## src/rtl/count_event_fifo.sv

```systemverilog
// count_event_fifo: snapshots the upstream counter on each rising edge of b1_in
// into a small synchronous FIFO. The consumer drains it with an rd_en/rd_valid
// handshake. Occupancy, full/empty and a sticky overflow flag are reported.
module count_event_fifo #(
  parameter int WIDTH = 5,
  parameter int DEPTH = 8,
  parameter int LW    = $clog2(DEPTH) + 1
) (
  input  logic             clk,
  input  logic             rst_n,
  input  logic [WIDTH-1:0] counter_in,
  input  logic             b1_in,
  input  logic             rd_en,
  input  logic             clr_ovf,
  output logic [WIDTH-1:0] rd_data,
  output logic             rd_valid,
  output logic             empty,
  output logic             full,
  output logic [LW-1:0]    level,
  output logic             overflow
);
  localparam int AW = $clog2(DEPTH);

  logic [WIDTH-1:0] mem_q [DEPTH];
  logic [AW-1:0]    wr_ptr_q, wr_ptr_d;
  logic [AW-1:0]    rd_ptr_q, rd_ptr_d;
  logic [LW-1:0]    level_q, level_d;
  logic [WIDTH-1:0] rd_data_q, rd_data_d;
  logic             rd_valid_q, rd_valid_d;
  logic             ovf_q, ovf_d;
  logic             b1_q;

  logic evt, rd_acc, wr_acc, drop;

  // Status is decoded from the registered level so it never depends on inputs.
  assign empty = (level_q == '0);
  assign full  = (level_q == LW'(DEPTH));

  // Event detect, handshake qualification and next-state for all control state.
  always_comb begin
    evt        = b1_in & ~b1_q;
    rd_acc     = rd_en & ~empty;
    // A read in the same cycle frees a slot, so a full FIFO can still accept.
    wr_acc     = evt & (~full | rd_acc);
    drop       = evt & full & ~rd_acc;

    wr_ptr_d   = wr_ptr_q;
    rd_ptr_d   = rd_ptr_q;
    level_d    = level_q;
    rd_data_d  = rd_data_q;
    rd_valid_d = rd_acc;
    ovf_d      = ovf_q;

    if (wr_acc) wr_ptr_d = wr_ptr_q + 1'b1;
    if (rd_acc) begin
      rd_ptr_d  = rd_ptr_q + 1'b1;
      rd_data_d = mem_q[rd_ptr_q];
    end

    case ({wr_acc, rd_acc})
      2'b10:   level_d = level_q + 1'b1;
      2'b01:   level_d = level_q - 1'b1;
      default: level_d = level_q;
    endcase

    // A fresh drop outranks a clear in the same cycle.
    if (clr_ovf) ovf_d = 1'b0;
    if (drop)    ovf_d = 1'b1;
  end

  // Control registers; b1_q resets high so a level-high b1_in after reset is not an event.
  always_ff @(posedge clk) begin
    if (!rst_n) begin
      wr_ptr_q   <= '0;
      rd_ptr_q   <= '0;
      level_q    <= '0;
      rd_data_q  <= '0;
      rd_valid_q <= 1'b0;
      ovf_q      <= 1'b0;
      b1_q       <= 1'b1;
    end else begin
      wr_ptr_q   <= wr_ptr_d;
      rd_ptr_q   <= rd_ptr_d;
      level_q    <= level_d;
      rd_data_q  <= rd_data_d;
      rd_valid_q <= rd_valid_d;
      ovf_q      <= ovf_d;
      b1_q       <= b1_in;
    end
  end

  // Storage array; contents are left alone by reset, writes are blocked during it.
  always_ff @(posedge clk) begin
    if (rst_n && wr_acc) mem_q[wr_ptr_q] <= counter_in;
  end

  assign rd_data  = rd_data_q;
  assign rd_valid = rd_valid_q;
  assign level    = level_q;
  assign overflow = ovf_q;
endmodule

```

## config.mk

```make
export PLATFORM = ihp-sg13g2
export DESIGN_NAME = count_event_fifo
export DESIGN_NICKNAME = d
export VERILOG_FILES = /design/src/rtl/count_event_fifo.sv
export SDC_FILE = /design/constraint.sdc
export NUM_CORES = 1
export LEC_CHECK = 0
export BUFFER_PORTS_ARGS = -buffer_cell sg13g2_buf_4
export CORE_ASPECT_RATIO = 1.1
export CORE_UTILIZATION = 51
export CTS_BUF_LIST = sg13g2_buf_16
export CTS_CLUSTER_DIAMETER = 120
export DETAILED_ROUTE_END_ITERATION = 12
export HOLD_SLACK_MARGIN = 0.15
export MAX_ROUTING_LAYER = Metal4
export PLACE_DENSITY = 0.8
export SETUP_SLACK_MARGIN = 0.1
export SLEW_MARGIN = 20
export SYNTH_ARGS = -nofsm -noshare
export SYNTH_HDL_FRONTEND = slang
export SYNTH_SLANG_ARGS = --single-unit
```

## constraint.sdc

```tcl
create_clock -name clk -period 1 [get_ports clk]
set_input_delay 0 -clock clk [delete_from_list [all_inputs] [get_ports clk]]
set_output_delay 0 -clock clk [all_outputs]
set_load 0.1 [all_outputs]
```

Word-level counts from Yosys, hierarchy flattened
Memories as Yosys holds them, arrays and structs flattened. A register that Yosys moved wholly into a read port is not among the register bits.
Cells that the tools add are included.
{ "op_classes": {"bitwise": 10, "mux": 5, "add_sub_neg": 4, "reduce_logical": 5, "eq_ne": 3} }
{ "op_table": {"columns": ["op", "n"], "rows": [
  ["$pmux W4 S2", 1],
  ["$add A3 B1 Y3 const B", 2],
  ["$and A1 B1 Y1", 5],
  ["$add A4 B1 Y4 const B", 1],
  ["$eq A4 B4 Y1 const B", 1],
  ["$logic_not A4 Y1", 1],
  ["$mux W1", 4],
  ["$not A1 Y1", 4],
  ["$reduce_bool A2 Y1", 2],
  ["$sub A4 B1 Y4 const B", 1],
  ["$eq A2 B1 Y1 const B", 1],
  ["$eq A2 B2 Y1 const B", 1],
  ["$logic_and A1 B1 Y1", 1],
  ["$logic_not A1 Y1", 1],
  ["$or A1 B1 Y1", 1]
]} }
{ "totals": {"output_inout_bits": 13, "ram_bits": 40, "reg_bits": 13, "mem_count": 1} }
{ "mem_list": {"columns": ["memory", "words", "word_bits", "read_ports", "rd_ports_with_merged_regs", "write_ports", "line_no", "rtl"], "rows": [
  ["mem_q", 8, 5, 1, 1, 1, "24", "logic [WIDTH-1:0] mem_q [DEPTH];"]
]} }

Logic depth before layout (Yosys ltp)
Gate-level depths: netlist (run 1).
{ "logic_depth": {"ltp_word": 8, "ltp_mapped": 7, "ltp_nobuf": 5} }

Least setup slack after synthesis (run 1)
Ideal clock, no wire load.
{ "synth_path": {"path_kind": "register to register", "start": "reg level_q[0] (netlist: level[0])", "end": "reg rd_data_q[0] (netlist: rd_data[0]) (read register of mem_q)", "path_buffers": 2, "stages_incl_launch_ff": 7, "slack_ps": -917, "period_less_slack_ps": 1917, "arrival_ps": 1792, "required_ps": 875, "path_cell_list": "dfrbpq_1 buf_8 nor4_2 nor2b_2 buf_2 o21ai_1 a21oi_1"} }
{ "synth_between": {"elab_chain_len": 3} }
{ "synth_lines": {"columns": ["item", "line_no", "rtl"], "rows": [
  ["start, declared", "27", "logic [LW-1:0] level_q, level_d;"],
  ["start signal, assigned", "84", "level_q <= level_d;"],
  ["$logic_not A4 Y1", "36", "assign empty = (level_q == '0);"],
  ["net empty", "17", "output logic empty,"],
  ["$not A1 Y1", "42", "rd_acc = rd_en & ~empty;"],
  ["$and A1 B1 Y1", "42", null],
  ["end, declared", "28", "logic [WIDTH-1:0] rd_data_q, rd_data_d;"]
]} }
The timed path passes the listed nets, and every way through them passes these cells.
A chain may end at the register's enable or synchronous reset.

Final worst setup path (run 1)
{ "layout_path": {"start": "reg level_q[1] (netlist: level[1])", "end": "reg rd_ptr_q[1]"} }
{ "layout_between": {"elab_chain_len": 3} }
{ "layout_lines": {"columns": ["item", "line_no", "rtl"], "rows": [
  ["$logic_not A4 Y1", "36", null],
  ["$not A1 Y1", "42", null],
  ["$and A1 B1 Y1", "42", null],
  ["end signal, assigned", "83", "rd_ptr_q <= rd_ptr_d;"],
  ["end, declared", "26", "logic [AW-1:0] rd_ptr_q, rd_ptr_d;"]
]} }
Every way passes these cells.

==> flow_summary_export.csv, run 1 <==
group,metric,value,unit
clock_tree,cts-htree-levels,4,
global_route,track_usage,11.2,%
job,max_cap_viol_count,0,
synthesis,synth-seq-cells,58,
power,p_per_area,1180,mW/mm2
floorplanning,die_x,131,um
setup_path,worstPathArrival,1.16,ns
clock_tree,clkLatencyLatePin,0.21,ns
timing,setup_violations,33,
synthesis,synth-compound-area-share,4.46,%
hold_path,hold_path_class,"input port to flip-flop",
setup_path,r2r_start,"level[1]$_SDFFE_PN0P_",
final_layout,syn2layout_area_growth,46.9,%
clock_tree,clk_pin_slew,0.03,ns
clock_tree,cts_tree,"built",
synthesis,synth_xor_area_share,1.98,%
placement,place.gp.congestion,0.562,
timing,worst_slack,-0.0673,ns
detailed_routing,dr_wl_metal3,4240,um
floorplanning,chipHeight,140,um
detailed_routing,ant_nets,0,
detailed_routing,firstDrtPassIters,4,
synthesis,synth-main-ff-cell,"dfrbpq_1",
final_layout,antenna_cells,0,
timing,hold_viol_final,0,
synthesis,yosys_warnings,1,
setup_path,worst_r2r_path_depth,8,
floorplanning,start_util,52.8,%
setup_path,critPathLaunch,"level[1]$_SDFFE_PN0P_",
synthesis,synth_area_per_cell,23.1,um2
floorplanning,rows,27,
setup_path,startpoint_type,"flip-flop",
detailed_routing,wl,10700,um
timing,finClkSkew,0.00803,ns
detailed_routing,drc,0,
timing,slew_headroom,91.4,%
final_layout,fillCellCount,325,
floorplanning,well_tap_count,0,
hold_path,hold_depth,6,
timing,timing.fmax,937,MHz
synthesis,yosysSeqAreaShare,55.4,%
synthesis,synth.area.mux_share,21.6,%
synthesis,synth_area,0.00513,mm2
clock_tree,cts.sinks,58,
setup_path,regToRegSetupSlack,-0.07,ns
clock_tree,clockBufferDepth,2,
global_route,grt_pass1_wl,15600,um
setup_path,r2r-end,"rd_ptr_q[1]$_SDFFE_PN0P_",
final_layout,ff_latch_area,0.00285,mm2
setup_path,required,1.09,ns
final_layout,drive_gt1_share,29.2,%
timing,finalCritPeriodShare,107,%
power,p_leak,0.219,uW
power,ir_drop,0.00682,V
detailed_routing,drt_iter0_drc,146,
clock_tree,root_buffer,"buf_16",
setup_path,worstPathMaxFanout,4,
timing,tns,-0.448,ns
outcome,status,"finished, violations left",
synthesis,synth_comb_area_leader,"multiplexers",
floorplanning,io_pins,23,
hold_path,hp-start,"b1_in",
floorplanning,coreArea,0.00970,mm2
detailed_routing,topRoutingLayerUsed,"Metal4",
timing,finalMaxSlewViolations,0,
synthesis,synth_simple_gate_area_share,12.4,%
timing,drv_fanout,1,
final_layout,final_core_util,77.6,%
placement,hpwl,5990,um
detailed_routing,metal2_length,5680,um
global_route,grt_max_degree,17,
setup_path,end_kind,"flip-flop",
detailed_routing,wl_per_cell,27.7,um
setup_path,worst-setup-path-type,"flip-flop to flip-flop",
hold_path,hold_path_end,"overflow$_SDFFE_PN0P_",
detailed_routing,num_vias,2204,
final_layout,final_cell_mix,"tiehi, dfrbpq_1, mux2_1",
synthesis,yosysUniqueCellTypes,32,
detailed_routing,avgViaCountPerCell,5.70,
timing,rsz0062_at_grt,"true",
clock_tree,numCtsBuffers,17,
synthesis,synth_cells,222,
floorplanning,dieArea,0.0183,mm2
global_route,grt_pass1_vias,2294,
outcome,violations,"max-fanout violations, negative setup slack",
global_route,antenna_found_initial,0,
timing,min_period,1.07,ns
final_layout,multi_input_area,0.00215,mm2
timing,worst_pin_slew,0.216,ns
final_layout,final_common_cell,"tiehi",
placement,io_buffer_count,22,
global_route,overflow,0,
final_layout,fin_nets,384,
detailed_routing,metal4RoutedLength,797,um
-- layout make-up --
type | instances | area share (%)
repair buffers | 88 | 16.3
flip-flops and latches | 58 | 37.9
tie cells | 58 | 5.59
multi-input cells | 146 | 28.6
clock buffers | 17 | 10.2
inverters | 5 | 0.386
clock inverters | 15 | 1.08
-- routing by layer --
metal	up-vias	global-route usage, %
Metal5	-	-
Metal4	0	0.261
Metal3	108	11.7
Metal2	999	21.4
Metal1	1097	-
-- cell usage after synthesis, drive strengths merged (2+ instances only) --
| cell type | count | area, um2 |
|---|---|---|
| a21oi | 15 | 136 |
| and2 | 5 | 45.4 |
| and3 | 3 | 38.1 |
| buf | 12 | 178 |
| dfrbpq | 58 | 2840 |
| inv | 5 | 27.2 |
| mux2 | 40 | 726 |
| mux4 | 10 | 381 |
| nand2 | 11 | 98.0 |
| nand2b | 4 | 41.7 |
| nand3 | 6 | 54.4 |
| nor2 | 15 | 123 |
| nor2b | 12 | 123 |
| nor3 | 4 | 50.8 |
| o21ai | 9 | 81.6 |
| xnor2 | 5 | 72.6 |
| xor2 | 2 | 29.0 |
-- worst max-delay path, stage by stage, from the launching register on --
cell and delay [ns]:
dfrbpq_2 0.19, buf_8 0.08, nor4_2 0.16, buf_2 0.12
nor2b_2 0.06, buf_2 0.10, nand2_1 0.07, xor2_1 0.13
nor2_1 0.04
-- through the flow --
step	cell area (um2)	instances	hold WS [ns]	setup slack, ns	total power [uW]
finish	7530	387	0.202	-0.0673	8910
global route	7530	387	0.219	-0.137	9160
CTS	7330	379	0.169	-0.00164	8650
detailed placement	5960	317	0.180	-0.0358	4950
global placement	5960	317	0.180	-0.0193	4920
floorplan	5590	279	0.0968	-0.730	4590
-- what timing repair did --
item / 4_1_cts / 5_1_grt
setup buffers: 18 / 8
pin swaps: 18 / 19
gates cloned: 0 / 0
setup endpoints to repair: 55 / 61
hold buffers: 12 / 0
gates resized for setup: 29 / 24
hold endpoints to repair: 56 / 0
-- flip-flops by register name (all words and copies together), names as in the netlist --
signal	count
mem_q	40
rd_data	5
level	4
rd_ptr_q	3
wr_ptr_q	3
b1_q	1
overflow	1
rd_valid	1
-- cell families (layout without fill, tap and decap cells) --
group / after synthesis / count (layout)
AOI/OAI and AO/OA: 25 / 25
xor gates and xnor gates: 7 / 7
buffers and inverters: 17 / 125
DFF: 58 / 58
muxes: 50 / 50
other: 1 / 58
and+or+nand+nor: 64 / 64
-- worst max-delay path by stage --
stage	cells past startpoint	slack, ns	to
floorplan	6	-0.73	rd_data[0]$_SDFFE_PN0P_
finish	8	-0.07	rd_ptr_q[1]$_SDFFE_PN0P_
global placement	5	-0.02	mem_q[2][2]$_DFFE_PP_
detailed placement	5	-0.04	mem_q[6][1]$_DFFE_PP_
global route	8	-0.14	rd_ptr_q[1]$_SDFFE_PN0P_
CTS	6	-0.002	mem_q[0][4]$_DFFE_PP_
-- report_power, final --
group	switching, uW	internal (uW)
sequential	108	3460
combinational	1010	891
clock	943	2490
Power figures use the tool's default switching activity.
==> inputs of run 2 (changes only) <==
- CORE_UTILIZATION: 51 -> 35
- PLACE_DENSITY: 0.8 -> 0.57
- SKIP_LAST_GASP: default -> 1
- clock period: 1 -> 1.15 ns (I/O delays scaled with it)
==> flow_summary_export.csv, run 2 (synthesized netlist as in run 1, its figures left out) <==
group,metric,value,unit
clock_tree,cts_tree,"built",
final_layout,regMostFlops,"mem_q",
detailed_routing,wl,8400,um
final_layout,fin_nets,361,
setup_path,path_cells,"nor2b_2 > and3_2 > nor2b_2 > buf_2 > nand2_2 > buf_1 > mux2_1",
timing,worst_slack,0.0807,ns
final_layout,finish.instance_area,0.00712,mm2
job,max_cap_viol_count,0,
clock_tree,cts.sinks,58,
timing,hold_viol_final,0,
power,p_leak,0.504,uW
setup_path,required,1.24,ns
global_route,track_usage,6.83,%
final_layout,final_common_cell,"tiehi",
final_layout,ff_latch_area,0.00285,mm2
outcome,violations,"max-fanout violations",
global_route,grt_max_degree,17,
timing,rsz0062_at_grt,"true",
placement,postPlaceCellArea,0.00587,mm2
clock_tree,clockBufferDepth,2,
timing,drv_fanout,1,
detailed_routing,wl_per_cell,23.1,um
timing,finalMaxSlewViolations,0,
timing,slew_headroom,92.7,%
setup_path,worstPathMaxFanout,5,
floorplanning,die_x,150,um
final_layout,final_core_util,49.7,%
floorplanning,dieArea,0.0244,mm2
floorplanning,rows,33,
timing,tns,0,ns
final_layout,syn2layout_area_growth,38.9,%
timing,worst_pin_slew,0.183,ns
floorplanning,chipHeight,162,um
clock_tree,cts-htree-levels,4,
global_route,grt_pass1_vias,2005,
timing,finalCritPeriodShare,93.0,%
final_layout,multi_input_area,0.00208,mm2
detailed_routing,drt_iter0_drc,91,
detailed_routing,num_vias,1856,
power,p_per_area,1020,mW/mm2
setup_path,regToRegSetupSlack,0.08,ns
setup_path,startpoint_type,"flip-flop",
timing,timing.fmax,935,MHz
floorplanning,start_util,35.8,%
final_layout,fillCellCount,802,
hold_path,hold_path_class,"input port to flip-flop",
setup_path,critPathMostFrequentCell,"nor2b_2",
timing,finClkSkew,0.0120,ns
final_layout,drive_gt1_share,22.3,%
detailed_routing,firstDrtPassIters,4,
clock_tree,numCtsBuffers,17,
detailed_routing,avgViaCountPerCell,5.10,
power,ir_drop,0.00763,V
final_layout,antenna_cells,0,
setup_path,cp_slowest_cell,"and3_2",
clock_tree,clkLatencyLatePin,0.21,ns
global_route,antenna_found_initial,0,
clock_tree,root_buffer,"buf_16",
timing,setup_violations,0,
placement,place_ws,0.0665,ns
global_route,grt_pass1_wl,13000,um
placement,io_buffer_count,22,
placement,hpwl,5680,um
floorplanning,io_pins,23,
floorplanning,well_tap_count,0,
detailed_routing,ant_nets,0,
clock_tree,clk_pin_slew,0.02,ns
setup_path,critPathMaxStageDelay,0.19,ns
detailed_routing,drc,0,
placement,place.gp.congestion,0.551,
global_route,overflow,0,
setup_path,worst-setup-path-type,"flip-flop to flip-flop",
final_layout,final_cell_mix,"tiehi, dfrbpq_1, mux2_1",
setup_path,worstPathArrival,1.16,ns
setup_path,end_kind,"flip-flop",
floorplanning,coreArea,0.0143,mm2
outcome,status,"finished, violations left",
timing,min_period,1.07,ns
final_layout,largest_reg_flops,40,
-- run 2: cell types whose count changed in the layout (fill, tap and decap cells not counted), moves of 3 or more --
cell     change
buf_2       -11
buf_1        -7
a21oi_1      +6
a21oi_2      -6
buf_8        -5
buf_4        +4
nor2_1       +3
nor2_2       -3
nor2b_1      +3
nor2b_2      -3
-- run 2: final cells by class --
type	instances	area share [%]
Inverter	5	0.382
Clock inverter	15	1.15
Timing Repair Buffer	65	12.5
Clock buffer	17	10.8
Tie cell	58	5.91
Sequential cell	58	40.0
Multi-Input combinational cell	146	29.2
-- run 2: per-layer routing --
layer	global-route usage, %	vias to the layer above	wire length [um]	part of all wire (%)
Metal1	-	1056	-	-
Metal5	-	-	0	0
Metal4	0	0	18	0.21
Metal3	8.18	4	3690	44
Metal2	12.0	796	4690	56
-- run 2: per-stage QoR --
stage | hold slack (ns) | total power [uW] | cells
finish | 0.218 | 7280 | 364
global route | 0.262 | 7530 | 364
CTS | 0.187 | 7300 | 351
detailed placement | 0.183 | 4270 | 308
global placement | 0.185 | 4270 | 308
floorplan | 0.0968 | 3990 | 279
-- run 2: worst paths after layout --
path	cells past startpoint	end	from
setup reg to reg	7	mem_q[5][1]$_DFFE_PP_	level[3]$_SDFFE_PN0P_
hold / removal	6	wr_ptr_q[0]$_SDFFE_PN0P_	rd_en
hold reg to reg	1	mem_q[7][3]$_DFFE_PP_	mem_q[7][3]$_DFFE_PP_
setup / recovery	7	mem_q[5][1]$_DFFE_PP_	level[3]$_SDFFE_PN0P_
-- run 2: what timing repair did --
item | CTS | global route
hold buffers | 10 | 0
resized for setup | 3 | 5
pin swaps | 1 | 10
setup buffers | 1 | 13
hold endpoints to repair | 58 | 0
setup endpoints to repair | 19 | 23
-- run 2: worst max-delay path: cells and delay by family, from the launching register on --
| kind | cells | cell delay, ns |
|---|---|---|
| and+or+nand+nor | 4 | 0.43 |
| DFF | 1 | 0.18 |
| buffers and inverters | 2 | 0.18 |
| muxes | 1 | 0.16 |
-- run 2: power by group --
group / total, uW / switching [uW] / internal [uW]
Clock: 2970 / 808 / 2170
Sequential: 3090 / 77.7 / 3010
Combinational: 1220 / 732 / 489
Total: 7280 / 1620 / 5660
==> inputs of run 3 (changes only) <==
- CTS_BUF_LIST: sg13g2_buf_16 -> sg13g2_buf_8
- CTS_CLUSTER_SIZE: default -> 8
==> flow_summary_export.csv, run 3 (synthesized netlist as in run 1, its figures left out) <==
group,metric,value,unit
clock_tree,cts_tree,"built",
floorplanning,rows,33,
setup_path,worstPathArrival,1.13,ns
global_route,antenna_found_initial,0,
detailed_routing,drt_iter0_drc,51,
floorplanning,start_util,35.8,%
clock_tree,clockBufferDepth,2,
placement,place_ws,0.0665,ns
detailed_routing,avgViaCountPerCell,5.29,
placement,hpwl,5680,um
clock_tree,root_buffer,"buf_8",
timing,drv_fanout,1,
final_layout,antenna_cells,0,
timing,finClkSkew,0.00656,ns
outcome,violations,"max-fanout violations",
floorplanning,coreArea,0.0143,mm2
detailed_routing,drc,0,
setup_path,end_kind,"flip-flop",
global_route,grt_pass1_wl,13000,um
global_route,overflow,0,
placement,postPlaceCellArea,0.00587,mm2
detailed_routing,num_vias,1900,
timing,hold_viol_final,0,
detailed_routing,ant_nets,0,
timing,finalCritPeriodShare,89.3,%
global_route,grt_pass1_vias,2002,
timing,min_period,1.03,ns
global_route,track_usage,6.84,%
hold_path,hold_path_class,"input port to flip-flop",
floorplanning,die_x,150,um
detailed_routing,wl_per_cell,22.8,um
setup_path,worst_r2r_path_depth,6,
timing,setup_violations,0,
setup_path,worst-setup-path-type,"flip-flop to flip-flop",
floorplanning,dieArea,0.0244,mm2
detailed_routing,wl,8170,um
final_layout,final_cell_mix,"tiehi, dfrbpq_1, mux2_1",
timing,finalMaxSlewViolations,0,
final_layout,drive_gt1_share,20.3,%
placement,io_buffer_count,22,
final_layout,regMostFlops,"mem_q",
final_layout,largest_reg_flops,40,
setup_path,startpoint_type,"flip-flop",
clock_tree,cts-htree-levels,4,
detailed_routing,firstDrtPassIters,4,
timing,slew_headroom,92.6,%
hold_path,hold_depth,6,
clock_tree,cts.sinks,58,
final_layout,syn2layout_area_growth,28.8,%
clock_tree,numCtsBuffers,17,
floorplanning,well_tap_count,0,
job,max_cap_viol_count,0,
final_layout,finish.instance_area,0.00660,mm2
clock_tree,clkLatencyLatePin,0.23,ns
timing,worst_slack,0.123,ns
final_layout,final_common_cell,"tiehi",
timing,rsz0062_at_grt,"true",
power,ir_drop,0.00815,V
final_layout,fin_nets,356,
placement,place.gp.congestion,0.551,
outcome,status,"finished, violations left",
timing,fin_hold_ws,0.204,ns
power,p_per_area,919,mW/mm2
clock_tree,clk_pin_slew,0.03,ns
timing,tns,0,ns
timing,timing.fmax,974,MHz
floorplanning,io_pins,23,
floorplanning,chipHeight,162,um
setup_path,worstPathMaxFanout,5,
setup_path,required,1.26,ns
timing,worst_pin_slew,0.187,ns
global_route,grt_max_degree,17,
final_layout,final_core_util,46.2,%
power,p_leak,0.522,uW
-- run 3: cell types whose count changed in the layout (fill, tap and decap cells not counted), sizes merged --
cell	previous run	this run
buf	72	67
-- run 3: layer usage --
| metal | up-vias | track usage, % | wire length [um] |
|---|---|---|---|
| Metal2 | 842 | 12.1 | 4340 |
| Metal5 | - | - | 0 |
| Metal3 | 14 | 8.14 | 3780 |
| Metal1 | 1044 | - | - |
| Metal4 | 0 | 0 | 56 |
-- run 3: power breakdown --
group | internal [uW] | switching [uW]
logic | 497 | 738
registers | 3010 | 75.6
clock network | 1110 | 638
-- run 3: final cells by class --
| type | instances | area [um2] |
|---|---|---|
| clock buffers | 17 | 401 |
| clock inverters | 15 | 81.6 |
| fillers | 834 | 7710 |
| inverters | 5 | 27.2 |
| multi-input cells | 146 | 2080 |
| flip-flops and latches | 58 | 2850 |
| tie cells | 58 | 421 |
| repair buffers | 60 | 748 |
-- run 3: critical path: stages, from the launching register on --
cell	delay, ns
dfrbpq_2	0.18
nor2b_2	0.11
and3_2	0.19
nor2b_2	0.05
buf_2	0.09
nand2_2	0.10
mux2_1	0.18
-- run 3: worst paths after layout --
check | slack [ns] | start | endpoint
setup / recovery | 0.12 | level[3]$_SDFFE_PN0P_ | mem_q[7][1]$_DFFE_PP_
hold / removal | 0.20 | rd_en | wr_ptr_q[0]$_SDFFE_PN0P_
setup reg to reg | 0.12 | level[3]$_SDFFE_PN0P_ | mem_q[7][1]$_DFFE_PP_
hold reg to reg | 0.32 | mem_q[1][3]$_DFFE_PP_ | mem_q[1][3]$_DFFE_PP_
-- run 3: through the flow --
stage                     instances  power [uW]
final                           359        6070
after global routing            359        6300
after CTS                       351        6080
after detailed placement        308        4270
after global placement          308        4270
after floorplan                 279        3990
-- run 3: what timing repair did --
| item | CTS | global route |
|---|---|---|
| endpoints found under the setup margin | 21 | 36 |
| pin swaps | 1 | 8 |
| endpoints found under the hold margin | 58 | 0 |
| resized for setup | 4 | 3 |
| hold buffers | 10 | 0 |
| setup buffers | 1 | 8 |
